`src/rtl/jump_target_gen_if.sv`:
```
// jump_target_gen_if
//  Request/result bundle for the jump target generator.
//  master: control unit side (drives start/mode/imm/pc, observes results).
//  slave:  generator side.
//  Signals:
//   start  request strobe
//   mode   00 SEXT, 01 ZEXT, 10 REGION, 11 PCREL
//   imm    instruction immediate (IMM_W)
//   pc     current PC (ADDR_W)
//   busy   request in flight
//   done   one-cycle result strobe
//   target result (ADDR_W)
//   wrap   PCREL out-of-range flag
interface jump_target_gen_if #(
  parameter int ADDR_W = 32,
  parameter int IMM_W  = 26
);
  logic              start;
  logic [1:0]        mode;
  logic [IMM_W-1:0]  imm;
  logic [ADDR_W-1:0] pc;
  logic              busy;
  logic              done;
  logic [ADDR_W-1:0] target;
  logic              wrap;

  modport master (
    output start, mode, imm, pc,
    input  busy, done, target, wrap
  );

  modport slave (
    input  start, mode, imm, pc,
    output busy, done, target, wrap
  );
endinterface

```
`src/rtl/jump_target_gen.sv`:
```
// jump_target_gen
//  Multicycle jump/branch target generator. A request is latched in IDLE,
//  the immediate is extended in EXTEND, the mode result is formed in
//  COMBINE and announced with a one-cycle done pulse in DONE.
//  Ports:
//   clk  rising-edge clock
//   rst  asynchronous active-high reset
//   bus  jump_target_gen_if.slave (start/mode/imm/pc in; busy/done/target/wrap out)
module jump_target_gen #(
  parameter int ADDR_W = 32,
  parameter int IMM_W  = 26,
  parameter int SHIFT  = 2
) (
  input  logic              clk,
  input  logic              rst,
  jump_target_gen_if.slave  bus
);

  localparam logic [1:0] S_IDLE    = 2'd0;
  localparam logic [1:0] S_EXTEND  = 2'd1;
  localparam logic [1:0] S_COMBINE = 2'd2;
  localparam logic [1:0] S_DONE    = 2'd3;

  localparam logic [1:0] M_SEXT   = 2'b00;
  localparam logic [1:0] M_ZEXT   = 2'b01;
  localparam logic [1:0] M_REGION = 2'b10;
  localparam logic [1:0] M_PCREL  = 2'b11;

  // Low bits owned by the shifted immediate in REGION mode; computed one bit
  // wider so IMM_W+SHIFT == ADDR_W yields an all-ones mask (no PC bits kept).
  localparam logic [ADDR_W:0] LO_MASK_W =
    ({{ADDR_W{1'b0}}, 1'b1} << (IMM_W + SHIFT)) - 1'b1;
  localparam logic [ADDR_W-1:0] HI_MASK = ~LO_MASK_W[ADDR_W-1:0];

  logic [1:0]        state;
  logic [1:0]        mode_q;
  logic [IMM_W-1:0]  imm_q;
  logic [ADDR_W-1:0] pc_q;
  logic [ADDR_W-1:0] ext;
  logic [ADDR_W-1:0] target_q;
  logic              wrap_q;

  // COMBINE-stage datapath
  logic              fill;
  logic [ADDR_W-1:0] off;
  logic [ADDR_W:0]   sum;
  logic              off_neg;
  logic [ADDR_W-1:0] region;
  logic [ADDR_W-1:0] res;
  logic              res_wrap;

  always_comb begin
    fill = ((mode_q == M_SEXT) || (mode_q == M_PCREL)) ? imm_q[IMM_W-1] : 1'b0;
  end

  always_comb begin
    off      = ext << SHIFT;
    sum      = {1'b0, pc_q} + {1'b0, off};
    // Offset sign comes from the immediate MSB; IMM_W+SHIFT <= ADDR_W keeps it
    // intact through the shift.
    off_neg  = imm_q[IMM_W-1];
    region   = (pc_q & HI_MASK) | (ADDR_W'(imm_q) << SHIFT);
    res      = ext;
    res_wrap = 1'b0;
    case (mode_q)
      M_SEXT,
      M_ZEXT:   res = ext;
      M_REGION: res = region;
      M_PCREL: begin
        res = sum[ADDR_W-1:0];
        // Unsigned PC plus signed offset leaves range when a positive offset
        // carries out, or a negative one fails to borrow back (no carry).
        res_wrap = off_neg ? ~sum[ADDR_W] : sum[ADDR_W];
      end
      default: res = ext;
    endcase
  end

  always_ff @(posedge clk or posedge rst) begin
    if (rst) begin
      state    <= S_IDLE;
      mode_q   <= '0;
      imm_q    <= '0;
      pc_q     <= '0;
      ext      <= '0;
      target_q <= '0;
      wrap_q   <= 1'b0;
    end else begin
      case (state)
        S_IDLE: begin
          if (bus.start) begin
            mode_q <= bus.mode;
            imm_q  <= bus.imm;
            pc_q   <= bus.pc;
            state  <= S_EXTEND;
          end
        end
        S_EXTEND: begin
          ext   <= {{(ADDR_W-IMM_W){fill}}, imm_q};
          state <= S_COMBINE;
        end
        S_COMBINE: begin
          target_q <= res;
          wrap_q   <= res_wrap;
          state    <= S_DONE;
        end
        S_DONE:   state <= S_IDLE;
        default:  state <= S_IDLE;
      endcase
    end
  end

  assign bus.busy   = (state == S_EXTEND) || (state == S_COMBINE);
  assign bus.done  = (state == S_DONE);
  assign bus.target = target_q;
  assign bus.wrap   = wrap_q;

endmodule

```
`src/flat_wrapper.sv`:
```
// flat-port wrapper written by rule: the top's interface ports become plain ports
module jump_target_gen_flat 
#(
  parameter int ADDR_W = 32,
  parameter int IMM_W  = 26,
  parameter int SHIFT  = 2
)
  (clk, rst, bus_start, bus_mode, bus_imm, bus_pc, bus_busy, bus_done, bus_target, bus_wrap);
  jump_target_gen_if #(.ADDR_W(ADDR_W), .IMM_W(IMM_W)) bus_i ();
  input  logic clk;
  input  logic rst;
  input wire logic [$bits(bus_i.start)-1:0] bus_start;
  input wire logic [$bits(bus_i.mode)-1:0] bus_mode;
  input wire logic [$bits(bus_i.imm)-1:0] bus_imm;
  input wire logic [$bits(bus_i.pc)-1:0] bus_pc;
  output wire logic [$bits(bus_i.busy)-1:0] bus_busy;
  output wire logic [$bits(bus_i.done)-1:0] bus_done;
  output wire logic [$bits(bus_i.target)-1:0] bus_target;
  output wire logic [$bits(bus_i.wrap)-1:0] bus_wrap;
  assign bus_i.start = bus_start;
  assign bus_i.mode = bus_mode;
  assign bus_i.imm = bus_imm;
  assign bus_i.pc = bus_pc;
  assign bus_busy = bus_i.busy;
  assign bus_done = bus_i.done;
  assign bus_target = bus_i.target;
  assign bus_wrap = bus_i.wrap;
  jump_target_gen #(.ADDR_W(ADDR_W), .IMM_W(IMM_W), .SHIFT(SHIFT)) u_core (.clk(clk), .rst(rst), .bus(bus_i));
endmodule
```
`config.mk`:
```
export PLATFORM = asap7
export DESIGN_NAME = jump_target_gen_flat
export DESIGN_NICKNAME = d
export VERILOG_FILES = /design/src/rtl/jump_target_gen_if.sv /design/src/rtl/jump_target_gen.sv /design/src/flat_wrapper.sv
export SDC_FILE = /design/constraint.sdc
export NUM_CORES = 1
export LEC_CHECK = 0
export BUFFER_PORTS_ARGS = -buffer_cell BUFx2_ASAP7_75t_R
export CAP_MARGIN = 20
export CORE_MARGIN = 1.5
export CORE_UTILIZATION = 37
export CORNER = TC
export CTS_BUF_LIST = BUFx2_ASAP7_75t_R
export DETAILED_ROUTE_END_ITERATION = 12
export SYNTH_ARGS = -nofsm -noshare
export SYNTH_HDL_FRONTEND = slang
export SYNTH_SLANG_ARGS = --single-unit
export TNS_END_PERCENT = 20
```
`constraint.sdc`:
```
# times in ps, capacitances in fF
create_clock -name clk -period 580 [get_ports clk]
set_input_delay 58 -clock clk [delete_from_list [all_inputs] [get_ports clk]]
set_output_delay 58 -clock clk [all_outputs]
set_load 1 [all_outputs]
```
Word-level counts from Yosys, hierarchy flattened
Index checks and enable logic that the tools add are counted.
Cells by class
  equality and inequality tests: 7
  multiplexer cells: 6
  bitwise operators: 2
  $add $sub $neg: 1
  reduce and logical (&&, ||, !) cells: 6
Operators by type and width (count)
  one-hot mux 32 bit (3 select lines): 1
  adder 32 x 32 -> 33 bit: 1
  bitwise OR 32 x 28 -> 32 bit: 1
  == test 2 bit (second input constant): 4
  one-hot mux 2 bit (4 select lines): 1
  == test 2 x 1 -> 1 bit (second input constant): 2
  logical NOT 2 bit: 2
  two-way mux 1 bit: 3
  logical OR 1 bit: 2
  two-way mux 2 bit: 1
  inequality test 2 bit (second input constant): 1
  AND reduction 2 bit: 1
  OR reduction 2 bit: 1
  inverter 1 bit: 1
Word-level totals
  output and inout bits: 35
  input bits: 63
  register bits after elaboration: 122

Longest topological paths before layout
Gate-level depths: netlist of run 1.
  depth after elaboration: 4
  gate-level depth with buffers: 10
  gate-level depth less buffers: 10

Least setup slack after synthesis of run 1
Ideal clock, no wire load.
  path kind: register to register
  start point: register u_core.ext[0]
  end point: register u_core.target_q[28], in the netlist u_core.bus.target[28]
  slack: 190.0 ps
  required time: 560.3 ps
  arrival: 370.3 ps
  path buffers: 0
  cell stages (with the launch flop): 11
  clock period less this slack: 390.0 ps
  setup time: 19.7 ps
  path through: DFFASRHQNx1 -> NOR2x1 -> FAx1 -> MAJx2 -> OR4x1 -> AO21x1 -> OA221x2 -> OAI21x1 -> AND3x1 -> OR4x1 -> AND3x2
Between the ends
  word-level cells in the longest chain between the ends: 2
RTL lines
  from (decl): RTL line jump_target_gen.sv:39  | logic [ADDR_W-1:0] ext;
  from (signal assigned): RTL line jump_target_gen.sv:99  | ext <= {{(ADDR_W-IMM_W){fill}}, imm_q};
  adder 32 x 32 -> 33 bit: RTL line jump_target_gen.sv:58  | sum = {1'b0, pc_q} + {1'b0, off};
  one-hot mux 32 bit (3 select lines): RTL line jump_target_gen.sv:65  | case (mode_q)
  to (signal assigned): RTL line jump_target_gen.sv:103  | target_q <= res;
  to (decl): RTL line jump_target_gen.sv:40  | logic [ADDR_W-1:0] target_q;
Every way passes these cells.
A chain may end at the register's enable or synchronous reset.

Final worst setup path of run 1
Same ends and word-level chain as after synthesis.

==> summary.md, run 1 <==
| Metric | Value |
|---|---|
| Buffers and inverters on the worst path | `0` |
| GP Congestion | `0.587` |
| Data arrival, critical path | `489 ps` |
| Clock latency on the worst-skew pair | `87 ps` |
| Antenna Violating Nets Remaining | `0` |
| Mean post-synth cell area | `0.143 um2` |
| Adder-cell share of the synthesized area | `0.0159` |
| Most common cell after layout, fill and taps aside | `BUFx2` |
| Vias in the first global route | `8,089` |
| M4 WL | `roughly 220 um` |
| Die H | `21.0 um` |
| Worst-path cell chain | `NOR2x1 -> FAx1 -> MAJx2 -> OR4x1 -> AO21x1 -> OA221x2 -> OAI21x1 -> AND3x1 -> OR4x1 -> AND3x2` |
| Status | `completed` |
| Worst Skew | `10.2 ps` |
| CP Max Fanout | `5` |
| Vias after detailed routing | `9,045` |
| Worst Hold End | `u_core.pc_q[20]` |
| Crit start category | `register` |
| Share of layout cells above drive strength 1 | `0.485` |
| Min-delay src | `bus_pc[20]` |
| # diodes | `0` |
| Routed WL | `between 2 and 3 mm` |
| Cells after DPL | `1,144` |
| Reg-to-reg slack, setup | `roughly 160 ps` |
| Synth Instances | `843` |
| Post-CTS Setup Repair Bufs | `0` |
| Yosys warns | `1` |
| M3 wire length | `1.42 mm` |
| Pwr/cell area | `14,300 nW/um2` |
| RR Startpoint | `u_core.ext[0]` |
| Mapped cell area | `120 um2` |
| Combinational family with the most area after synthesis | `compound AO/OA/AOI/OAI gates` |
| Hold crit path type | `in -> reg` |
| Largest stage delay on the critical path | `86 ps` |
| Core ar. | `320 um2` |
| First-pass GRT wire length | `about 4.4 mm` |
| Sequential share of the synthesized area | `0.384` |
| Fmax | `2370 MHz` |
| Clk buf depth | `2` |
| Simple logic cell fraction of the synthesized area | `0.182` |
| Max-slew violation count | `0` |
| CTS Sinks | `about 120` |
| Leak pwr | `98.8 nW` |
| Post-layout min period | `421 ps` |
| Pin count of the biggest net entering global routing | `63` |
| Die width | `21.0 um` |
| Cell taking the most area after synthesis | `DFFASRHQNx1` |
| Fin crit share | `0.726` |
| GR Overflow Total | `0` |
| I/O pin cnt | `98` |
| Synth top area share | `0.384` |
| Max Cap Viol | `0` |
| Delay-heaviest family, CP | `simple AND/OR/NAND/NOR gates` |
| Largest cells by area after synthesis | `DFFASRHQNx1 38%, OA21x2 12%, NAND2x1 7.0%` |
| Xor/xnor share of the synthesized area | `0.0778` |
| Slew margin rel. | `0.278` |
| P&R area growth vs syn | `19.8%` |
| Initial Utilization | `0.376` |
| Number of cells on the worst hold path | `3` |
| Seq cells post-synth | `between 100 and 150` |
| Clock root cell | `BUFx2` |
| Global-route usage over all layers | `0.0784` |
| Die ar. | `443 um2` |
| Layout net count | `1,214` |
| # DRC | `0` |
| Post-DP HPWL | `just over 2 mm` |
| 1st-iter DRT viols | `200` |
| I/O Buffers | `97` |
| Wire length on M2 | `about 1.1 mm` |
| Most frequent cells in the layout | `234 x BUFx2, 136 x OA21x2, 122 x DFFASRHQNx1, 122 x TIEHIx1, 97 x NAND2x1` |
| Worst Path Required | `~650 ps` |
| DR vias/cell | `6.98` |
| Final setup viols | `0` |
| Ys flop type | `DFFASRHQNx1` |
| R2R depth | `10` |
| Fin Setup TNS | `0 ps` |
| # fillers | `between 1,500 and 2,000` |
| Post-synth cell types | `between 40 and 50` |
| Routed length per placed instance | `2.21 um` |
| Final Non-Filler Cells | `1,295` |
| Unrepaired setup endpoints after global routing | `no` |
| H-tree Lvls | `4` |
| Maximum VDD drop | `3130 uV` |
| Most used cell, CP | `OR4x1` |
| RR Endpoint | `u_core.bus.target[28]` |
| Critical Path Sink Type | `register` |
| CTS buffer count | `17` |
| Detailed Routing Iterations Pass 1 | `4` |
| Critical path's slowest cell | `DFFASRHQNx1` |
| Post-synthesis async set-or-reset flop share | `1.00` |
| CTS tree | `done` |
| Critical path class | `reg -> reg` |
| Clock transition at the registers of the reported paths | `34 ps` |
| Worst Tran Pin Value | `between 200 and 250 ps` |
| Compound-gate portion of the synthesized area | `0.282` |
| Final Hold Fails | `0` |
| Core Rows | `66` |
[report_power, final]
part           internal, W  total (W)  switching, W
Clock            0.0000398   0.000139     0.0000991
Sequential        0.000438   0.000616      0.000178
Combinational     0.000693    0.00131      0.000621
[worst reg2reg max path, stage by stage (launching register included)]
cell,delay (ps)
DFFASRHQNx1,86
NOR2x1,24
FAx1,31
MAJx2,38
OR4x1,49
AO21x1,30
OA221x2,41
OAI21x1,25
AND3x1,34
OR4x1,20
AND3x2,27
[what timing repair did]
item,in CTS,in global routing
hold buffers,71,48
resized for setup,0,0
endpoints found under the hold margin,61,56
[synth_stat cells (5+ instances only)]
library cell and number:
AND4x1 7, AND3x1 35, NAND2x1 97, AO211x2 9, AOI22x1 5, BUFx2 51
BUFx3 7, OR4x1 8, DFFASRHQNx1 122, MAJx2 13, OA211x2 10, AO31x2 6
XOR2x2 29, NOR2x1 10, OA21x2 136, AOI21x1 32, AND2x2 32, INVx1 56
OR2x2 30, OAI21x1 32, OR3x1 10, XNOR2x2 25, NAND3x1 5, AO21x1 38
[through the flow]
step	hold WS, ps	instance area (um2)	worst slack, ps	total power [W]	utilization
2_1_floorplan	55.2	126	190	0.00176	-
3_3_place_gp	57.1	133	174	0.00192	0.416
3_5_place_dp	58.0	133	165	0.00193	0.416
4_1_cts	0.556	141	157	0.00207	0.439
5_1_grt	0.422	144	148	0.00215	0.450
6_report	9.84	144	159	0.00207	0.450
[sequential cells by signal, summed over array words and instances (netlist names)]
name,flops
u_core.state,2
u_core.mode_q,2
u_core.bus.wrap,1
u_core.pc_q,32
u_core.bus.target,32
u_core.imm_q,26
u_core.ext,27
[area by class of cell]
class                           instances  area [um2]  share of cell area
Sequential cell                       122        46.2               0.321
Timing Repair Buffer                  226        16.9               0.117
Clock inverter                         14        1.01             0.00697
Inverter                               56        2.48              0.0172
Tie cell                              122        5.34              0.0370
Clock buffer                           18        1.31             0.00910
Multi-Input combinational cell        605        67.2               0.466
Tap cell                              132        3.85              0.0267
[metal layers]
layer / GRT usage / vias up / share of wire
M1: - / 3372 / -
M7: 0 / - / 0
M6: 0 / 0 / 0
M5: 0.0182 / 0 / 0.030
M2: 0.183 / 5126 / 0.40
M4: 0.0215 / 80 / 0.076
M3: 0.159 / 467 / 0.50
[worst max-delay path by stage]
stage | from | end | slack [ps] | cells after the start
3_5_place_dp | u_core.ext[0] | u_core.bus.target[28] | 165 | 10
6_report | u_core.ext[0] | u_core.bus.target[28] | 159 | 10
4_1_cts | u_core.ext[0] | u_core.bus.target[28] | 157 | 10
2_1_floorplan | u_core.ext[0] | u_core.bus.target[28] | 190 | 10
5_1_grt | u_core.ext[0] | u_core.bus.target[28] | 148 | 10
3_3_place_gp | u_core.ext[0] | u_core.bus.target[28] | 174 | 10
[kinds of logic (layout without fill, tap and decap cells)]
logic type	Yosys count	count (layout)
xor+xnor	58	58
compound gates	292	292
fa+ha+maj	14	14
flops	122	122
other cells	1	122
simple gates	241	241
buf+inv	115	314
Note: power is estimated with default switching activity, not from simulation.
==> run 2, diff against run 1 <==
==> constraint.sdc (replaced) <==
# times in ps, capacitances in fF
create_clock -name clk -period 390 [get_ports clk]
set_input_delay 39 -clock clk [delete_from_list [all_inputs] [get_ports clk]]
set_output_delay 39 -clock clk [all_outputs]
set_load 1 [all_outputs]
==> summary.md, run 2 (synthesis results as in run 1) <==
| Metric | Value |
|---|---|
| Pin count of the biggest net entering global routing | `123` |
| Final WS setup | `2.62 ps` |
| Initial Utilization | `0.376` |
| Die ar. | `roughly 440 um2` |
| Worst Skew | `~8 ps` |
| Cells after DPL | `1,181` |
| DR vias/cell | `6.71` |
| I/O pin cnt | `98` |
| Final core occ | `0.478` |
| First-pass GRT wire length | `~4.6 mm` |
| Critical path class | `reg -> reg` |
| Max Cap Viol | `0` |
| Most frequent cells in the layout | `300 x BUFx2, 136 x OA21x2, 122 x DFFASRHQNx1, 122 x TIEHIx1, 97 x NAND2x1` |
| Post-DP HPWL | `2.10 mm` |
| Overall power | `0.00330 W` |
| Hold crit path type | `in -> async` |
| Max-slew violation count | `29` |
| Maximum VDD drop | `around 4800 uV` |
| CTS tree | `done` |
| Fin Setup TNS | `0 ps` |
| Pwr/cell area | `21,500 nW/um2` |
| # DRC | `0` |
| Core Rows | `66` |
| Critical Path Sink Type | `register` |
| Final Non-Filler Cells | `~1,400` |
| Detailed Routing Iterations Pass 1 | `4` |
| Fmax | `2580 MHz` |
| Global-route usage over all layers | `0.0833` |
| FF+latch area | `46.2 um2` |
| 1st-iter DRT viols | `156` |
| Status | `complete, but fails checks` |
| Core ar. | `320 um2` |
| Antenna Violating Nets Remaining | `0` |
| Unrepaired setup endpoints after global routing | `yes` |
| GP Congestion | `about 0.57` |
| Final Hold Fails | `0` |
| Slew margin rel. | `-0.0690` |
| Routed length per placed instance | `2.11 um` |
| Most common cell after layout, fill and taps aside | `BUFx2` |
| Routed WL | `around 3.0 mm` |
| CP Max Fanout | `3` |
| GR Overflow Total | `0` |
| Dpl ws | `0.334 ps` |
| Area occupied by multi-input gates | `67.2 um2` |
| Die width | `21.0 um` |
| I/O Buffers | `97` |
| Failing checks | `max-slew violations` |
| Vias in the first global route | `8,808` |
| Fin crit share | `0.993` |
| CTS buffer count | `17` |
| Post-layout min period | `387 ps` |
| Clk buf depth | `2` |
| H-tree Lvls | `4` |
| # fillers | `1,738` |
| Clock root cell | `BUFx2` |
| Worst Tran Pin Value | `~340 ps` |
| Data arrival, critical path | `457 ps` |
| Clock transition at the registers of the reported paths | `39 ps` |
| P&R area growth vs syn | `27.2%` |
| Layout net count | `1,324` |
| Die H | `21.0 um` |
| Final setup viols | `0` |
| Share of layout cells above drive strength 1 | `0.530` |
| Leak pwr | `109 nW` |
| Clock latency on the worst-skew pair | `87 ps` |
| CTS Sinks | `~120` |
| # diodes | `0` |
| Vias after detailed routing | `9,431` |
| Worst Path Required | `460 ps` |
| Crit start category | `register` |
## run 2: area by class of cell
class | instances | share of cell area
clock buffer | 18 | 0.00857
multi-input combinational | 605 | 0.439
tap | 132 | 0.0251
sequential | 122 | 0.302
tie | 122 | 0.0348
timing repair buffer | 336 | 0.168
clock inverter | 14 | 0.00685
inverter | 56 | 0.0163
## run 2: layer usage
metal  global-route usage  wire length, um
M5                 0.0171               70
M6                      0                0
M7                      0                0
M4                 0.0231              209
M2                  0.193             1200
M3                  0.172             1490
## run 2: critical path, stage by stage, from the launching register on
cell and delay [ps]:
DFFASRHQNx1 70, NOR2x1 20, FAx1 27, MAJx2 36, OR4x1 47, AO21x1 30
OA221x2 39, OAI21x1 22, AND3x1 32, OR4x1 18, AND3x2 27
## run 2: per-stage QoR
| step | hold slack, ps | instance area, um2 |
|---|---|---|
| 3_3_place_gp | 57.3 | 137 |
| 6_report | 8.34 | 153 |
| 4_1_cts | 0.259 | 152 |
| 3_5_place_dp | 57.9 | 137 |
| 2_1_floorplan | 49.6 | 126 |
| 5_1_grt | 3.66 | 153 |
## run 2: final timing paths
path	slack, ps	cells past startpoint	to	start
max in group asynchronous	258	5	u_core.ext[23]	rst
min	8	5	u_core.pc_q[0]	rst
max reg2reg	3	10	u_core.bus.target[28]	u_core.ext[0]
min in group clk	17	5	u_core.imm_q[1]	bus_imm[1]
max	3	10	u_core.bus.target[28]	u_core.ext[0]
min reg2reg	56	1	u_core.bus.target[3]	u_core.bus.target[3]
## run 2: power by group
part	switching (W)	leakage [nW]	internal, W
Clock	0.000153	2.35	0.0000600
Combinational	0.00104	83.9	0.00119
Sequential	0.000210	23.1	0.000652
Total	0.00140	109	0.00190
## run 2: repair_timing
action	4_1_cts	5_1_grt
endpoints found under the hold margin	178	5
pin swaps	5	9
resized for setup	1	5
setup endpoints to repair	4	4
hold buffers	180	5
setup buffers	2	5
==> run 3, diff against run 2 <==
--- a/config.mk
+++ b/config.mk
@@ -5,6 +5,7 @@
 export SDC_FILE = /design/constraint.sdc
 export NUM_CORES = 1
 export LEC_CHECK = 0
+export ABC_AREA = 1
 export BUFFER_PORTS_ARGS = -buffer_cell BUFx2_ASAP7_75t_R
 export CAP_MARGIN = 20
 export CORE_MARGIN = 1.5
@@ -12,6 +13,7 @@
 export CORNER = TC
 export CTS_BUF_LIST = BUFx2_ASAP7_75t_R
 export DETAILED_ROUTE_END_ITERATION = 12
+export GPL_ROUTABILITY_DRIVEN = 0
 export SYNTH_ARGS = -nofsm -noshare
 export SYNTH_HDL_FRONTEND = slang
 export SYNTH_SLANG_ARGS = --single-unit
==> summary.md, run 3 <==
| Metric | Value |
|---|---|
| GR Overflow Total | `0` |
| Data arrival, critical path | `roughly 320 ps` |
| Cell taking the most area after synthesis | `DFFASRHQNx1` |
| Comb power frac | `0.655` |
| Synth top area share | `0.363` |
| Post-DP HPWL | `2.39 mm` |
| Detailed Routing Iterations Pass 1 | `4` |
| Cells after DPL | `~1,300` |
| RR Startpoint | `u_core.pc_q[2]` |
| Worst Skew | `8.37 ps` |
| P&R area growth vs syn | `25.2%` |
| Fin crit share | `0.927` |
| Pwr/cell area | `19,600 nW/um2` |
| Clk buf depth | `2` |
| Clock Power Share | `0.068` |
| I/O pin cnt | `98` |
| R2R depth | `10` |
| Largest cells by area after synthesis | `DFFASRHQNx1 36%, NOR2x1 12%, OAI21x1 8.0%` |
| Maximum VDD drop | `5720 uV` |
| Worst Tran Pin Value | `151 ps` |
| CTS buffer count | `17` |
| Fin Setup TNS | `0 ps` |
| Crit start category | `register` |
| Core Rows | `68` |
| M4 WL | `197 um` |
| Post-synth top cells | `173 x NOR2x1, 122 x DFFASRHQNx1, 107 x INVx1, 107 x NAND2x1, 106 x AO21x1` |
| Pin count of the biggest net entering global routing | `56` |
| CP Launch Point | `u_core.state[0]` |
| Final core occ | `0.469` |
| Fmax | `between 2000 and 3000 MHz` |
| Hold crit path type | `in -> async` |
| # DRC | `0` |
| Max-slew violation count | `0` |
| CTS Sinks | `122` |
| Unrepaired setup endpoints after global routing | `no` |
| Mapped cell area | `127 um2` |
| # diodes | `0` |
| Share of layout cells above drive strength 1 | `0.334` |
| Sw Share | `0.496` |
| Global-route usage over all layers | `0.0831` |
| Post-layout min period | `approximately 360 ps` |
| Internal Power | `0.00158 W` |
| Die H | `21.5 um` |
| Final Hold Fails | `0` |
| Post-synth cell types | `34` |
| First-pass GRT wire length | `4.84 mm` |
| Routed length per placed instance | `2.02 um` |
| Worst Path Required | `351 ps` |
| Yosys warns | `1` |
| CP Max Fanout | `16` |
| DR vias/cell | `6.40` |
| Critical Path Sink Type | `primary output` |
| Sequential share of the synthesized area | `0.363` |
| Sequential power share | `0.277` |
| Wire length on M2 | `1.19 mm` |
| Post-cts sizing count | `0` |
| Vias in the first global route | `9,282` |
| Final Non-Filler Cells | `between 1,500 and 2,000` |
| Slew margin rel. | `0.528` |
| Core ar. | `~340 um2` |
| Die ar. | `464 um2` |
| I/O Buffers | `97` |
| Synth Instances | `970` |
| Most frequent cells in the layout | `301 x BUFx2, 173 x NOR2x1, 122 x DFFASRHQNx1, 122 x TIEHIx1, 107 x NAND2x1` |
| Max Cap Viol | `0` |
| Die width | `21.5 um` |
| Clock root cell | `BUFx2` |
| Status | `completed` |
| Leak pwr | `106 nW` |
| Mean post-synth cell area | `about 0.13 um2` |
| Clock transition at the registers of the reported paths | `around 39 ps` |
| Most common cell after layout, fill and taps aside | `BUFx2` |
| M3 wire length | `approximately 1.6 mm` |
| H-tree Lvls | `4` |
| CTS tree | `done` |
| Critical path class | `reg -> out` |
| # fillers | `1,864` |
| Initial Utilization | `0.374` |
| Ys flop type | `DFFASRHQNx1` |
| Post-synthesis async set-or-reset flop share | `1.00` |
| Layout net count | `roughly 1,400` |
| Final setup viols | `0` |
| Vias after detailed routing | `a little under 10,000` |
| Top-count cell post-synth | `NOR2x1` |
| Hold slack | `3.13 ps` |
| Routed WL | `3.09 mm` |
| Clock latency on the worst-skew pair | `88 ps` |
| Psw | `0.00155 W` |
| 1st-iter DRT viols | `141` |
| Antenna Violating Nets Remaining | `0` |
| Seq cells post-synth | `122` |
run 3: through the flow:
stage,setup WS (ps),power (W),cell area [um2]
after floorplan,23.5,0.00249,133
after global placement,42.3,0.00278,143
after detailed placement,37.7,0.00279,143
after CTS,5.92,0.00313,159
after global routing,4.75,0.00326,159
final,28.4,0.00312,159
run 3: layout make-up:
class	instances	area, um2	area share
multi-input cells	700	73.2	0.459
flip-flops and latches	122	46.2	0.290
repair buffers	311	23.4	0.147
tie cells	122	5.34	0.0335
inverters	110	4.90	0.0307
well taps	136	3.97	0.0249
clock buffers	19	1.39	0.00869
clock inverters	13	0.977	0.00613
run 3: path summary, 6_finish.rpt:
path	end	slack (ps)
setup reg to reg	u_core.bus.target[18]	34
min in group clk	u_core.imm_q[18]	13
hold reg to reg	u_core.bus.target[12]	57
hold / removal	u_core.imm_q[3]	3
setup / recovery	bus_busy	28
max in group asynchronous	u_core.bus.target[30]	251
run 3: cells by family (layout without fill, tap and decap cells):
family	Yosys count	after routing	synth area share
AOI/OAI and AO/OA	317	317	0.269
DFF	122	122	0.363
other	1	122	0.000344
and+or+nand+nor	336	336	0.246
buffers and inverters	147	453	0.0614
adders and majority gates	1	1	0.00160
xor gates and xnor gates	46	46	0.0579
run 3: layer usage:
| layer | GRT usage | up-vias | part of all wire |
|---|---|---|---|
| M7 | 0 | - | 0 |
| M6 | 0 | 0 | 0 |
| M5 | 0.0183 | 0 | 0.027 |
| M4 | 0.0223 | 81 | 0.064 |
| M3 | 0.180 | 407 | 0.52 |
| M2 | 0.182 | 5463 | 0.39 |
| M1 | - | 3858 | - |
run 3: power by group through the flow:
stage / registers [W] / logic (W) / clock network [W]
global route: 0.000883 / 0.00215 / 0.000227
CTS: 0.000869 / 0.00204 / 0.000217
global placement: 0.000881 / 0.00190 / 0
floorplan: 0.000840 / 0.00165 / 0
detailed placement: 0.000881 / 0.00191 / 0
finish: 0.000865 / 0.00205 / 0.000211
run 3: critical path: stages, from the launching register on:
cell	delay (ps)
DFFASRHQNx1	79
INVx1	35
NOR2x1	24
BUFx3	36
INVx1	21
NAND2x1	12
BUFx2	23
run 3: timing repair:
item | CTS | global route
setup endpoints to repair | 0 | 1
hold buffers | 185 | 0
hold endpoints to repair | 100 | 0
setup buffers | 0 | 3
